File: config.mk
export PLATFORM = ihp-sg13g2
export DESIGN_NAME = mix_columns_engine
export DESIGN_NICKNAME = d
export VERILOG_FILES = /design/src/rtl/aes_pkg.sv /design/src/rtl/mix_single_column.sv /design/src/rtl/mix_columns_engine.sv
export SDC_FILE = /design/constraint.sdc
export NUM_CORES = 1
export LEC_CHECK = 0
export BUFFER_PORTS_ARGS = -buffer_cell sg13g2_buf_2
export CORE_MARGIN = 17
export CORE_UTILIZATION = 53
export DETAILED_ROUTE_END_ITERATION = 8
export PLACE_DENSITY = 0.91
export SLEW_MARGIN = 10
export SYNTH_ARGS = -nofsm -noshare
export SYNTH_HDL_FRONTEND = slang
export SYNTH_SLANG_ARGS = --single-unit
File: constraint.sdc
create_clock -name clk -period 2.55 [get_ports clk]
set_clock_uncertainty 0.2 [all_clocks]
set_input_delay 0.1275 -clock clk [delete_from_list [all_inputs] [get_ports clk]]
set_output_delay 0.1275 -clock clk [all_outputs]
set_load 0.02 [all_outputs]
File: src/rtl/aes_pkg.sv
// Shared AES MixColumns types and GF(2^8) arithmetic helpers.
// Bytes are addressed as state[row][col], matching the AES state layout.
package aes_pkg;

  typedef logic [0:3][0:3][7:0] state_t;
  typedef logic [0:3][7:0]      column_t;

  localparam logic [7:0] GF_POLY = 8'h1b;

  typedef enum logic [1:0] {
    IDLE = 2'd0,
    RUN  = 2'd1,
    DONE = 2'd2
  } fsm_state_t;

  function automatic logic [7:0] xtime(input logic [7:0] b);
    return {b[6:0], 1'b0} ^ (b[7] ? GF_POLY : 8'h00);
  endfunction

  // Shift-and-add multiply; with a constant b this folds to a few xtime/XOR terms.
  function automatic logic [7:0] gf_mul(input logic [7:0] a, input logic [7:0] b);
    logic [7:0] acc;
    logic [7:0] p;
    acc = 8'h00;
    p   = a;
    for (int i = 0; i < 8; i++) begin
      if (b[i]) acc = acc ^ p;
      p = xtime(p);
    end
    return acc;
  endfunction

endpackage

File: src/rtl/mix_single_column.sv
// Combinational MixColumns / InvMixColumns on one 4-byte column.
// Each matrix row is the base row rotated right by the row index.
module mix_single_column
  import aes_pkg::*;
(
  input  logic [0:3][7:0] col,
  input  logic            inverse,
  output logic [0:3][7:0] mixed
);

  localparam logic [0:3][7:0] FWD_ROW = {8'h02, 8'h03, 8'h01, 8'h01};
  localparam logic [0:3][7:0] INV_ROW = {8'h0e, 8'h0b, 8'h0d, 8'h09};

  always_comb begin
    logic [1:0] idx;
    logic [7:0] coef;
    idx   = 2'd0;
    coef  = 8'h00;
    mixed = '0;
    for (int r = 0; r < 4; r++) begin
      for (int k = 0; k < 4; k++) begin
        idx      = 2'(k + 4 - r);
        coef     = inverse ? INV_ROW[idx] : FWD_ROW[idx];
        mixed[r] = mixed[r] ^ gf_mul(col[k], coef);
      end
    end
  end

endmodule

File: src/rtl/mix_columns_engine.sv
// Iterative MixColumns engine: captures a state, mixes COLS_PER_CYCLE columns
// per cycle in place, then holds the result until the consumer takes it.
module mix_columns_engine
  import aes_pkg::*;
#(
  parameter int COLS_PER_CYCLE = 1,
  parameter int INV_EN         = 1
) (
  input  logic                  clk,
  input  logic                  rst_n,
  input  logic                  flush,
  input  logic                  in_valid,
  output logic                  in_ready,
  input  logic                  in_inverse,
  input  logic [0:3][0:3][7:0]  state_in,
  output logic                  out_valid,
  input  logic                  out_ready,
  output logic [0:3][0:3][7:0]  state_out,
  output logic                  busy,
  output logic [1:0]            dbg_state
);

  if (COLS_PER_CYCLE != 1 && COLS_PER_CYCLE != 2 && COLS_PER_CYCLE != 4) begin : g_bad_cols
    $error("mix_columns_engine: COLS_PER_CYCLE must be 1, 2 or 4");
  end

  // With 4 columns per cycle the step wraps to 0, so cnt simply stays at 0.
  localparam logic [1:0] CNT_STEP = 2'(COLS_PER_CYCLE);
  localparam logic [1:0] LAST_CNT = 2'(4 - COLS_PER_CYCLE);

  // Handshakes: a transfer happens on a rising edge where valid && ready;
  // valid never depends on ready, and flush overrides both directions.

  fsm_state_t state_q, state_d;
  logic [1:0] cnt_q, cnt_d;
  logic       mode_q, mode_d;
  state_t     work_q, work_d;

  column_t col_in  [COLS_PER_CYCLE];
  column_t col_out [COLS_PER_CYCLE];

  always_comb begin
    logic [1:0] idx;
    idx = 2'd0;
    for (int k = 0; k < COLS_PER_CYCLE; k++) begin
      idx = cnt_q + 2'(k);
      for (int r = 0; r < 4; r++) begin
        col_in[k][r] = work_q[r][idx];
      end
    end
  end

  for (genvar g = 0; g < COLS_PER_CYCLE; g++) begin : g_mix
    mix_single_column u_mix (
      .col     (col_in[g]),
      .inverse (mode_q),
      .mixed   (col_out[g])
    );
  end

  always_ff @(posedge clk or negedge rst_n) begin
    if (!rst_n) begin
      state_q <= IDLE;
      cnt_q   <= 2'd0;
      mode_q  <= 1'b0;
      work_q  <= '0;
    end else begin
      state_q <= state_d;
      cnt_q   <= cnt_d;
      mode_q  <= mode_d;
      work_q  <= work_d;
    end
  end

  always_comb begin
    logic [1:0] idx;
    idx       = 2'd0;
    state_d   = state_q;
    cnt_d     = cnt_q;
    mode_d    = mode_q;
    work_d    = work_q;
    in_ready  = (state_q == IDLE) && !flush;
    out_valid = (state_q == DONE);
    busy      = (state_q != IDLE);
    state_out = work_q;
    dbg_state = state_q;

    if (flush) begin
      state_d = IDLE;
      cnt_d   = 2'd0;
    end else begin
      case (state_q)
        IDLE: begin
          if (in_valid) begin
            state_d = RUN;
            cnt_d   = 2'd0;
            mode_d  = (INV_EN != 0) && in_inverse;
            work_d  = state_in;
          end
        end
        RUN: begin
          for (int k = 0; k < COLS_PER_CYCLE; k++) begin
            idx = cnt_q + 2'(k);
            for (int r = 0; r < 4; r++) begin
              work_d[r][idx] = col_out[k][r];
            end
          end
          cnt_d = cnt_q + CNT_STEP;
          if (cnt_q == LAST_CNT) state_d = DONE;
        end
        DONE: begin
          if (out_ready) state_d = IDLE;
        end
        default: state_d = IDLE;
      endcase
    end
  end

endmodule

# [Word-level counts from Yosys, hierarchy flattened]
# Index checks and enable logic that the tools add are counted.
[word_totals] wordCells=382 output_inout_bits=133 inputBits=134 ff_bits=133
[op_classes] add_sub_neg=1 n_eq_ne=7 n_reduce_logical=11 bitwise=154 n_lt_le_gt_ge=2 mux=188
[ops] op="bitwise XOR 8 bit" n=151
[ops] op="two-way mux 8 bit" n=137
[ops] op="one-hot mux 128 bit (2 select lines)" n=1
[ops] op="two-way mux 5 bit" n=28
[ops] op="bitwise mux 32 bit" n=4
[ops] op="two-way mux 128 bit" n=1
[ops] op="binary-select mux 8 bit (select 2 bit)" n=4
[ops] op="demux 8 bit (select 2 bit)" n=1
[ops] op="two-way mux 4 bit" n=4
[ops] op="two-way mux 2 bit" n=6
[ops] op="AND reduction 3 bit" n=3
[ops] op="bitwise XOR 8 x 5 -> 8 bit" n=1
[ops] op="!= test 3 bit (second input constant)" n=2
[ops] op="one-hot mux 2 bit (3 select lines)" n=1
[ops] op="== test 2 bit (second input constant)" n=2
[ops] op="one-hot mux 2 bit (2 select lines)" n=1
[ops] op="nonzero test 2 bit" n=2
[ops] op="greater-or-equal comparator 3 bit (second input constant)" n=1
[ops] op="< comparator 3 x 1 -> 1 bit (second input constant)" n=1
[ops] op="!= test 3 x 2 -> 1 bit (second input constant)" n=1
[ops] op="inverter 2 -> 3 bit" n=1
[ops] op="nonzero test 3 bit" n=1
[ops] op="adder 2 x 1 -> 2 bit (second input constant)" n=1
[ops] op="== test 2 x 1 -> 1 bit (second input constant)" n=1
[ops] op="6 further kinds" n=7

# [Depth between registers and ports, before layout]
# Gate-level depths: netlist (run 1).
[logic_depth] ltp_word=25 depth_mapped=13 depth_no_buf=8

# [Cells and area by module]
# A second synthesis (run 1) with hierarchy kept.
[hier_totals] hier_cells=845 hier_area_um2=16541.8
[by_module_without_submodules] module="mix_columns_engine" instances=1 area_each_um2=13067.2 seq_area_each_um2=6515.5 cells_each=592
[by_module_without_submodules] module="mix_single_column" instances=1 area_each_um2=3474.6 seq_area_each_um2=0.0 cells_each=253

# [Least setup slack after synthesis (run 1)]
# No wires, ideal clock.
[synth_path] path_type="register -> register" from="register cnt_q[0]" to="register work_q (netlist bit state_out[36])" path_buffers=3 required_time_ns=2.222 arrival_time_ns=1.790 period_less_slack_ns=2.118 stages_incl_launch_ff=12 setup_time_ns=0.128 setup_slack_ns=0.432 path_cell_list="dfrbpq_1 -> buf_16 -> buf_16 -> mux4_1 -> xnor2_1 -> xnor2_1 -> xor2_1 -> xnor2_1 -> and3_1 -> buf_8 -> o21ai_1 -> a22oi_1"
[synth_via] elab_chain_cells=25 elab_cells_between_ends=139 cone_classes="order compare: 2; mux: 76; bitwise: 60; reduce/logical: 1"
[synth_rtl] element="start, declared" line="mix_columns_engine.sv:35" source="logic [1:0] cnt_q, cnt_d;"
[synth_rtl] element="start signal, assigned" line="mix_columns_engine.sv:69" source="cnt_q <= cnt_d;"
[synth_rtl] element="inverter 2 -> 3 bit (not written as such) (*)" line="mix_columns_engine.sv:48, mix_columns_engine.sv:105"
[synth_rtl] element="binary-select mux 8 bit (select 2 bit)" line="mix_columns_engine.sv:48" source="col_in[k][r] = work_q[r][idx];"
[synth_rtl] element="two-way mux 8 bit (not written as such) (2 in a row)" line="mix_columns_engine.sv:48"
[synth_rtl] element="two-way mux 5 bit" line="aes_pkg.sv:17" source="return {b[6:0], 1'b0} ^ (b[7] ? GF_POLY : 8'h00);"
[synth_rtl] element="bitwise XOR 8 bit" line="aes_pkg.sv:17"
[synth_rtl] element="bitwise XOR 8 bit" line="aes_pkg.sv:27" source="if (b[i]) acc = acc ^ p;"
[synth_rtl] element="two-way mux 8 bit" line="aes_pkg.sv:27"
[synth_rtl] element="bitwise XOR 8 bit" line="aes_pkg.sv:27"
[synth_rtl] element="[... 6 more ...]"
[synth_rtl] element="two-way mux 8 bit" line="aes_pkg.sv:27"
[synth_rtl] element="bitwise XOR 8 bit" line="aes_pkg.sv:27"
[synth_rtl] element="two-way mux 8 bit" line="aes_pkg.sv:27"
[synth_rtl] element="bitwise XOR 8 bit" line="aes_pkg.sv:27"
[synth_rtl] element="two-way mux 8 bit" line="aes_pkg.sv:27"
[synth_rtl] element="bitwise XOR 8 bit (3 in a row)" line="mix_single_column.sv:24" source="mixed[r] = mixed[r] ^ gf_mul(col[k], coef);"
[synth_rtl] element="bitwise mux 32 bit (*)" line="mix_columns_engine.sv:105" source="work_d[r][idx] = col_out[k][r];"
[synth_rtl] element="one-hot mux 128 bit (2 select lines) (*)" line="mix_columns_engine.sv:92" source="case (state_q)"
[synth_rtl] element="end signal, assigned" line="mix_columns_engine.sv:71" source="work_q <= work_d;"
[synth_rtl] element="end, declared" line="mix_columns_engine.sv:37" source="state_t work_q, work_d;"
# Every way passes the cells marked *; elsewhere a longest branch is shown, timed or not. The select of a mux whose other input is x is not followed.
# A chain may end at the register's enable or synchronous reset.

# [Worst setup path after layout (run 1)]
[layout_path] from="register cnt_q[1]" to="register work_q (netlist bit state_out[22])"
[layout_via] elab_chain_cells=24 elab_cells_between_ends=131 cone_classes="order compare: 2; mux: 68; bitwise: 60; reduce/logical: 1"
[layout_rtl] element="inverter 2 -> 3 bit (not written as such) (*)" line="mix_columns_engine.sv:48, mix_columns_engine.sv:105"
[layout_rtl] element="binary-select mux 8 bit (select 2 bit)" line="mix_columns_engine.sv:48"
[layout_rtl] element="two-way mux 8 bit (not written as such) (2 in a row)" line="mix_columns_engine.sv:48"
[layout_rtl] element="two-way mux 8 bit / bitwise XOR 8 bit (equally long branches)" line="aes_pkg.sv:27, aes_pkg.sv:17"
[layout_rtl] element="bitwise XOR 8 bit" line="aes_pkg.sv:27"
[layout_rtl] element="two-way mux 8 bit" line="aes_pkg.sv:27"
[layout_rtl] element="bitwise XOR 8 bit" line="aes_pkg.sv:27"
[layout_rtl] element="two-way mux 8 bit" line="aes_pkg.sv:27"
[layout_rtl] element="[... 5 more ...]"
[layout_rtl] element="two-way mux 8 bit" line="aes_pkg.sv:27"
[layout_rtl] element="bitwise XOR 8 bit" line="aes_pkg.sv:27"
[layout_rtl] element="two-way mux 8 bit" line="aes_pkg.sv:27"
[layout_rtl] element="bitwise XOR 8 bit" line="aes_pkg.sv:27"
[layout_rtl] element="two-way mux 8 bit" line="aes_pkg.sv:27"
[layout_rtl] element="bitwise XOR 8 bit (3 in a row)" line="mix_single_column.sv:24"
[layout_rtl] element="bitwise mux 32 bit (*)" line="mix_columns_engine.sv:105"
[layout_rtl] element="one-hot mux 128 bit (2 select lines) (*)" line="mix_columns_engine.sv:92"
# Marks and branches as above.

==> results.md, run 1 <==
- Status: finished with violations
- Failing checks: fanout limit, setup timing
- Register area share after synthesis: 39.4%
- Worst EP arrival: 2.79 ns
- First-pass DRT Iterations: 5
- CTS tree: built
- Clock Tree Root: buf_8
- Final hold vios: 0
- Crit-path slowest cell: mux4_1
- Post-synth top cells: 167 x xnor2_1, 133 x dfrbpq_1, 118 x o21ai_1
- Nets: 1701
- Count leader, synth: xnor2_1
- Top cell type's share of synthesized area: around two fifths
- Util after Layout: around 77%
- Placer Congestion: approximately 0.60
- Synth area leader: dfrbpq_1
- Max-fanout violation count: 1
- Clk slew on worst S/H paths: ~0.03 ns
- Worst slew pin tran: 0.763 ns
- Hold WC Path Type: input port to register
- Synth Register Bits: roughly 130
- Share of cells above drive strength 1: 24.0%
- Final Critical Period: about 2.8 ns
- Yosys warns: 1
- Clk buf depth: 3
- Setup crit end kind: register
- 1st-iter DRT viols: 1831
- Post-Syn Area: 16500 µm²
- N_taps: 0
- Mean Syn Cell Area: 16.9 µm²
- WL Metal4: between 10 and 15 mm
- Startpoint Class: register
- PortBufs: 266
- Top_reg_cell synth: dfrbpq_1
- Synth Instances: approximately 980
- Synth cell types: 33
- Routed Antenna Nets: 0
- Final routed DRC violation total: 0
- Max Cap Viol: 0
- Num rows: 46
- Synth Net Count: 1113
- Fin. max-slew vios: 0
- Routed wl Metal3: 27.8 mm
- WL final: about 70 mm
- N_diodes: 0
- Vias in the first global route: 11000
- CTS Buf Count: between 40 and 50
- Gr usage total: 18.6%
- P&R area growth vs syn: 42.6%
- CP max FO: 6
- GRT overflow: 0
- Horiz. Die Dim: 211 µm
- WP data required: 2.58 ns
- CTS H-tree lvls: 5
- Wire length on Metal2: about 27 mm
- Clock Sinks: 133
- Cell mode on critical path: xnor2_1
- DIE AREA: 44300 µm²
- Worst-Skew Late Latency: 0.40 ns
- Vias post-DR: between 10000 and 15000
- Final setup vio count: 50
- Fill cell count: 1029
- Initial antenna violation count: 0
- Max Clock Freq: 362 MHz
- Die Height: 211 µm
- Critical path type: register to register
- Top post-synthesis cells by area: dfrbpq_1 39%, xnor2_1 15%, mux4_1 7.4%
- Io pins: between 200 and 300
- Number of vias per cell: approximately 7.9
- Post-route setup slack: -0.209 ns
- Crit-path cells: buf_8 -> buf_4 -> buf_1 -> mux4_1 -> xnor2_1 -> xnor2_1 -> buf_2 -> xnor2_1 -> o21ai_1 -> nand4_1 -> buf_2 -> a221oi_1
- Core ar.: 30600 µm²
- Crit-path max cell delay: about 0.30 ns
- Final HPWL DP: 40.5 mm
- Routed len/inst: 45.2 µm
- First-pass GRT wire length: 90.8 mm
- Max-slew headroom: 69.6%
- Initial Utilization: approximately 54%
- Largest net degree at the start of global routing: 17
- Final period util: 108%
## through the flow
stage / worst slack [ns] / instances / instance area, µm² / hold WS [ns] / TNS (ns)
after floorplan: 0.432 / 979 / 16500 / 0.0231 / 0
after global placement: 0.152 / 1300 / 19100 / 0.0860 / 0
after detailed placement: 0.0157 / 1300 / 19100 / 0.0930 / 0
after CTS: 0.00291 / 1492 / 22900 / 0.0841 / 0
after global routing: -0.217 / 1570 / 23600 / 0.0185 / -7.01
final: -0.209 / 1570 / 23600 / 0.103 / -3.61
## kinds of logic (layout without fill, tap and decap cells)
kind of cell	count (synthesis)	count (layout)	synth area share [%]
AOI/OAI and AO/OA	277	277	16.5
xor gates and xnor gates	210	210	18.4
buffers and inverters	110	701	6.58
DFF	133	133	39.4
muxes	34	34	7.60
and+or+nand+nor	215	215	11.5
## path summary, 6_finish.rpt
path | end | startpoint | slack, ns | cells after the start
max reg2reg | state_out[22]$_DFFE_PN0P_ | cnt_q[1]$_DFFE_PN0P_ | -0.21 | 12
min in group asynchronous | state_out[85]$_DFFE_PN0P_ | rst_n | 0.20 | 2
min reg2reg | state_out[89]$_DFFE_PN0P_ | state_out[89]$_DFFE_PN0P_ | 0.12 | 2
max | state_out[22]$_DFFE_PN0P_ | cnt_q[1]$_DFFE_PN0P_ | -0.21 | 12
max in group asynchronous | state_out[23]$_DFFE_PN0P_ | rst_n | 1.17 | 5
min | dbg_state[1]$_DFFE_PN0P_ | out_ready | 0.10 | 4
## cell type report
class / instances / area, µm² / area share, %
timing repair buffer: 623 / 6440 / 27.3
multi-input combinational: 736 / 8940 / 38.0
clock buffer: 49 / 1500 / 6.38
inverter: 24 / 131 / 0.554
sequential: 133 / 6520 / 27.7
clock inverter: 5 / 27.2 / 0.115
## cell usage in the layout, fill, tap and decap left out, types with 16 or more instances in the layout
| cell | instances |
|---|---|
| nand2_1 | 65 |
| nor2b_1 | 17 |
| nand2b_1 | 29 |
| a21oi_1 | 63 |
| buf_8 | 39 |
| nor2_1 | 37 |
| inv_1 | 29 |
| mux4_1 | 32 |
| dfrbpq_1 | 131 |
| buf_1 | 170 |
| dlygate4sd3_1 | 134 |
| xnor2_1 | 167 |
| o21ai_1 | 118 |
| a22oi_1 | 84 |
| buf_16 | 16 |
| xor2_1 | 43 |
| buf_2 | 306 |
## routing by layer
| layer | vias up | part of all wire (%) | track usage, % |
|---|---|---|---|
| Metal1 | 4771 | - | - |
| Metal2 | 5705 | 39 | 42.8 |
| Metal3 | 1717 | 39 | 26.9 |
| Metal4 | 209 | 21 | 7.17 |
| Metal5 | - | 1.4 | 0.0312 |
## timing repair
item / CTS / global route
endpoints found under the hold margin: 139 / 1
gates cloned: 0 / 0
setup buffers: 5 / 78
resized for setup: 2 / 21
setup endpoints to repair: 11 / 111
hold buffers: 133 / 1
pin swaps: 4 / 42
## critical path, delay by kind of cell, from the launching register on
| family | cells | cell delay, ns |
|---|---|---|
| buffers and inverters | 5 | 0.66 |
| AO/OA/AOI/OAI | 2 | 0.37 |
| XOR/XNOR | 3 | 0.56 |
| multiplexers | 1 | 0.30 |
| flip-flops | 1 | 0.22 |
| AND/OR/NAND/NOR | 1 | 0.28 |
## state kept, by name, summed over array words and instances (netlist names)
| register | flops |
|---|---|
| cnt_q | 2 |
| dbg_state | 2 |
| mode_q | 1 |
| state_out | 128 |
Power of run 1 is left out: the tool's default activity adds up to more than one toggle a clock period on the data nets, which glitch-free logic cannot reach.
==> inputs of run 2 (changes only) <==
--- a/config.mk
+++ b/config.mk
@@ -8,6 +8,7 @@
 export BUFFER_PORTS_ARGS = -buffer_cell sg13g2_buf_2
 export CORE_MARGIN = 17
 export CORE_UTILIZATION = 53
+export CTS_BUF_LIST = sg13g2_buf_16
 export DETAILED_ROUTE_END_ITERATION = 8
 export PLACE_DENSITY = 0.91
 export SLEW_MARGIN = 10
==> run 2 against run 1 <==
Against the previous run: the flow still finishes with violations (fanout limit, setup timing); die area unchanged; critical path depth decreased by 1; wire length grew 4.0%; worst setup slack better by 0.081 ns; non-clock buffer count shrank 30; via count rose by 0.21%; hold slack better by 0.0046 ns; count of clock-buffer cells in the layout did not move; cell area rose by 2.2%; final cell count is 1.9% lower; global-route usage is 1.2 points higher.
==> results.md, run 2 (synthesis results as in run 1) <==
- N_taps: 0
- Placer Congestion: 0.596
- Die Height: 211 µm
- Leading cell type in the layout, fill and taps excluded: buf_2
- Max Cap Viol: 0
- Nets: roughly 1700
- Unrepaired setup endpoints after global routing: true
- Clk buf depth: 3
- Post-route setup slack: -0.128 ns
- Initial antenna violation count: 0
- Num rows: 46
- Setup crit end kind: register
- Hold Path Sink: cnt_q[1]$_DFFE_PN0P_
- R2r endpoint: state_out[68]$_DFFE_PN0P_
- Worst EP arrival: roughly 2.6 ns
- Fill cell count: 980
- Routed Antenna Nets: 0
- CTS H-tree lvls: 5
- Origin of the critical flop-to-flop path: cnt_q[1]$_DFFE_PN0P_
- Io pins: 267
- Cell mode on critical path: xnor2_1
- DIE AREA: ~44000 µm²
- Final period util: 105%
- Clock Sinks: about 130
- Gr usage total: 19.8%
- Clk slew on worst S/H paths: 0.02 ns
- Post-Layout Cell Count: 1540
- GRT overflow: 0
- WHS Path Cells: 4
- Final setup vio count: 57
- Routed len/inst: 47.9 µm
- N_diodes: 0
- Core ar.: around 30000 µm²
- Crit-path cells: buf_4 -> buf_1 -> mux4_1 -> xor2_1 -> xor2_1 -> xnor2_1 -> xnor2_1 -> buf_1 -> a21oi_1 -> xnor2_1 -> o21ai_1
- Failing checks: fanout limit, setup timing
- Max-slew headroom: 70.1%
- Final HPWL DP: 40.5 mm
- Status: finished with violations
- Routed wl Metal3: 28.1 mm
- Crit-path max cell delay: 0.31 ns
- Worst slew pin tran: 0.749 ns
- Crit-path slowest cell: xnor2_1
- R2R Setup Slk: -0.13 ns
- Initial Utilization: 54.0%
- Fin. max-slew vios: 0
- WL Metal4: 16.5 mm
- Number of flip-flops in the largest register: 128
- CTS Buf Count: 49
- Share of cells above drive strength 1: 23.9%
- Dpl cells: 1300
- P&R area growth vs syn: 45.7%
- Final routed DRC violation total: 0
- Most frequent cells in the layout: 294 x buf_2, 167 x xnor2_1, 149 x buf_1
- First-pass DRT Iterations: 6
- Critical path type: register to register
- Vias in the first global route: approximately 11000
- Largest net degree at the start of global routing: 17
- Number of vias per cell: 8.07
- Final Critical Period: between 2 and 3 ns
- WP data required: 2.51 ns
- First-pass GRT wire length: slightly below 100 mm
- Max-fanout violation count: 1
- Hold WC Path Type: input port to register
- Worst Hold Launch: in_valid
- Wire length on Metal2: 28.0 mm
- CP Launch Point: cnt_q[1]$_DFFE_PN0P_
- Max Clock Freq: ~370 MHz
- Startpoint Class: register
- WL final: 73.8 mm
- Worst-Skew Late Latency: 0.31 ns
- Util after Layout: 78.6%
- PortBufs: 266
- 1st-iter DRT viols: 2114
- CTS tree: built
- Setup WS pre-CTS: 0.0157 ns
- Clock Tree Root: buf_16
- Horiz. Die Dim: about 210 µm
- Reg2Reg Depth: 11
- Vias post-DR: about 12000
- CP max FO: 8
- Final hold vios: 0
run 2: timing repair:
item / 4_1_cts / 5_1_grt
hold endpoints to repair: 135 / 0
setup buffers: 7 / 47
pin swaps: 3 / 31
gates resized for setup: 1 / 24
hold buffers: 132 / 0
endpoints found under the setup margin: 8 / 116
run 2: worst max path at each step:
stage	depth (start not counted)	slack, ns	end
floorplan	11	0.43	state_out[36]$_DFFE_PN0P_
global placement	10	0.15	state_out[20]$_DFFE_PN0P_
detailed placement	10	0.02	state_out[12]$_DFFE_PN0P_
CTS	12	0.01	state_out[12]$_DFFE_PN0P_
global route	11	-0.11	state_out[31]$_DFFE_PN0P_
finish	11	-0.13	state_out[68]$_DFFE_PN0P_
run 2: area by class of cell:
type | count | area [µm²] | area share, %
Clock buffer | 49 | 2220 | 9.23
Multi-Input combinational cell | 736 | 8930 | 37.1
Sequential cell | 133 | 6520 | 27.1
Timing Repair Buffer | 593 | 6250 | 25.9
Clock inverter | 5 | 27.2 | 0.113
Inverter | 24 | 131 | 0.543
run 2: metal layers:
metal | GRT usage [%] | part of all wire (%) | vias to the layer above
Metal5 | 0.172 | 1.5 | -
Metal4 | 7.67 | 22 | 215
Metal3 | 27.8 | 38 | 1785
Metal2 | 46.7 | 38 | 5727
Metal1 | - | - | 4701
run 2: metrics by stage:
step / hold WS [ns] / area [µm²] / setup TNS [ns]
2_1_floorplan: 0.0231 / 16500 / 0
3_3_place_gp: 0.0860 / 19100 / 0
3_5_place_dp: 0.0930 / 19100 / 0
4_1_cts: 0.0124 / 23600 / 0
5_1_grt: 0.105 / 24100 / -1.71
6_report: 0.107 / 24100 / -2.47
run 2: critical path, delay by kind of cell, from the launching register on:
family | cells | cell delay [ns]
XOR/XNOR | 5 | 1.12
buffers and inverters | 3 | 0.43
AO/OA/AOI/OAI | 2 | 0.30
flip-flops | 1 | 0.22
multiplexers | 1 | 0.27
Power of run 2 is left out for the same reason.
==> inputs of run 3 (changes only) <==
--- a/config.mk
+++ b/config.mk
@@ -7,10 +7,10 @@
 export LEC_CHECK = 0
 export BUFFER_PORTS_ARGS = -buffer_cell sg13g2_buf_2
 export CORE_MARGIN = 17
-export CORE_UTILIZATION = 53
+export CORE_UTILIZATION = 38
 export CTS_BUF_LIST = sg13g2_buf_16
 export DETAILED_ROUTE_END_ITERATION = 8
-export PLACE_DENSITY = 0.91
+export PLACE_DENSITY = 0.71
 export SLEW_MARGIN = 10
 export SYNTH_ARGS = -nofsm -noshare
 export SYNTH_HDL_FRONTEND = slang
==> run 3 against run 2 <==
Against the previous run: the flow finishes with violations (fanout limit); die area rose by 33%; worst setup slack improved by 0.21 ns; final cell count fell by 2.1%; wire length fell by 25%; critical endpoint is now state_out[23]$_DFFE_PN0P_; highest routed layer unchanged.
==> results.md, run 3 (synthesis results as in run 1) <==
- Max Clock Freq: 405 MHz
- CTS Buf Count: 49
- Final setup vio count: 0
- Final routed DRC violation total: 0
- Initial Utilization: between 30 and 40%
- Critical path type: register to register
- Final period util: 96.9%
- Final Critical Period: about 2.5 ns
- WL final: around 56 mm
- Status: finished with violations
- Failing checks: fanout limit
- Gr usage total: 12.2%
- Fin. max-slew vios: 0
- CTS H-tree lvls: 5
- Final hold vios: 0
- GRT overflow: 0
- CTS tree: built
- Leading cell type in the layout, fill and taps excluded: buf_2
- Worst slew pin tran: 0.580 ns
- Horiz. Die Dim: roughly 240 µm
- DIE AREA: 58800 µm²
- Max-fanout violation count: 1
- First-pass DRT Iterations: 5
- Most frequent cells in the layout: 287 x buf_2, 167 x xnor2_1, 133 x dfrbpq_1, 133 x dlygate4sd3_1, 132 x buf_1
- Share of cells above drive strength 1: 23.1%
- PortBufs: 266
- Startpoint Class: register
- Worst-Skew Late Latency: 0.30 ns
- Setup WS pre-CTS: 0.0929 ns
- Placer Congestion: 0.559
- Clk slew on worst S/H paths: 0.02 ns
- Number of vias per cell: around 6.7
- Post-route setup slack: 0.0789 ns
- Setup crit end kind: register
- 1st-iter DRT viols: 904
- P&R area growth vs syn: 43.5%
- WP data required: 2.49 ns
- Largest net degree at the start of global routing: 17
- Io pins: ~270
- Final HPWL DP: ~43 mm
- Clk buf depth: 3
- Vias post-DR: 10100
- N_diodes: 0
- First-pass GRT wire length: 79.9 mm
- Core ar.: 42400 µm²
- Die Height: 243 µm
- CP max FO: 8
- Clock Tree Root: buf_16
- Routed len/inst: 36.9 µm
- Number of flip-flops in the largest register: 128
- Num rows: 54
- Initial antenna violation count: 0
- Max Cap Viol: 0
- Routed Antenna Nets: 0
- Nets: 1639
- Hold WC Path Type: register to register
- Clock Sinks: between 100 and 150
- Worst EP arrival: 2.42 ns
- N_taps: 0
- Max-slew headroom: between 70% and 80%
- Vias in the first global route: slightly above 10000
[run 3: changes by cell type in the layout (fill, tap and decap cells not counted)]
| cell | change |
|---|---|
| buf_4 | -3 |
| a21oi_2 | -1 |
| buf_8 | -6 |
| dlygate4sd3_1 | +1 |
| buf_1 | -17 |
| buf_2 | -7 |
| a21oi_1 | +1 |
| dfrbpq_2 | -2 |
| dfrbpq_1 | +2 |
[run 3: worst paths after layout]
| check | from | depth (start not counted) | slack [ns] | to |
|---|---|---|---|---|
| max in group asynchronous | rst_n | 5 | 1.03 | state_out[15]$_DFFE_PN0P_ |
| min | state_out[96]$_DFFE_PN0P_ | 2 | 0.1 | state_out[96]$_DFFE_PN0P_ |
| min in group asynchronous | rst_n | 2 | 0.29 | state_out[30]$_DFFE_PN0P_ |
| min reg2reg | state_out[96]$_DFFE_PN0P_ | 2 | 0.1 | state_out[96]$_DFFE_PN0P_ |
| max reg2reg | cnt_q[0]$_DFFE_PN0P_ | 10 | 0.08 | state_out[23]$_DFFE_PN0P_ |
| max | cnt_q[0]$_DFFE_PN0P_ | 10 | 0.08 | state_out[23]$_DFFE_PN0P_ |
[run 3: critical path: stages, from the launching register on]
cell and delay (ns):
dfrbpq_1 0.23, buf_8 0.13, buf_4 0.15, mux4_1 0.36
xor2_1 0.22, xnor2_1 0.19, xnor2_1 0.13, nand2_1 0.13
xnor2_1 0.29, a22oi_1 0.16, o21ai_1 0.14
[run 3: per-layer routing]
| metal | track usage (%) | up-vias | routed length (µm) |
|---|---|---|---|
| Metal1 | - | 4657 | - |
| Metal2 | 28.0 | 4847 | 25500 |
| Metal3 | 20.8 | 587 | 26200 |
| Metal4 | 0.704 | 17 | 3820 |
| Metal5 | 0 | - | 100 |
[run 3: what timing repair did]
item                                   CTS  global route
endpoints found under the hold margin  133             1
setup endpoints to repair                0            31
setup buffers                            0             9
hold buffers                           132             1
gates resized for setup                  0             3
[run 3: cell type report]
class | instances | area (µm²)
repair buffers | 561 | 5890
flip-flops and latches | 133 | 6520
clock buffers | 49 | 2220
clock inverters | 5 | 27.2
inverters | 24 | 131
fillers | 2210 | 18700
multi-input cells | 736 | 8930
[run 3: through the flow]
| stage | area [µm²] | instances | hold WS [ns] | setup TNS [ns] | utilization, % |
|---|---|---|---|---|---|
| 3_5_place_dp | 19200 | 1312 | 0.0963 | 0 | 45.3 |
| 3_3_place_gp | 19200 | 1311 | 0.0897 | 0 | 45.3 |
| 5_1_grt | 23700 | 1508 | 0.118 | -0.0266 | 55.9 |
| 2_1_floorplan | 16500 | 979 | 0.0231 | 0 | - |
| 6_report | 23700 | 1508 | 0.0971 | 0 | 55.9 |
| 4_1_cts | 23600 | 1498 | 0.0112 | 0 | 55.7 |
Power of run 3 is left out for the same reason.
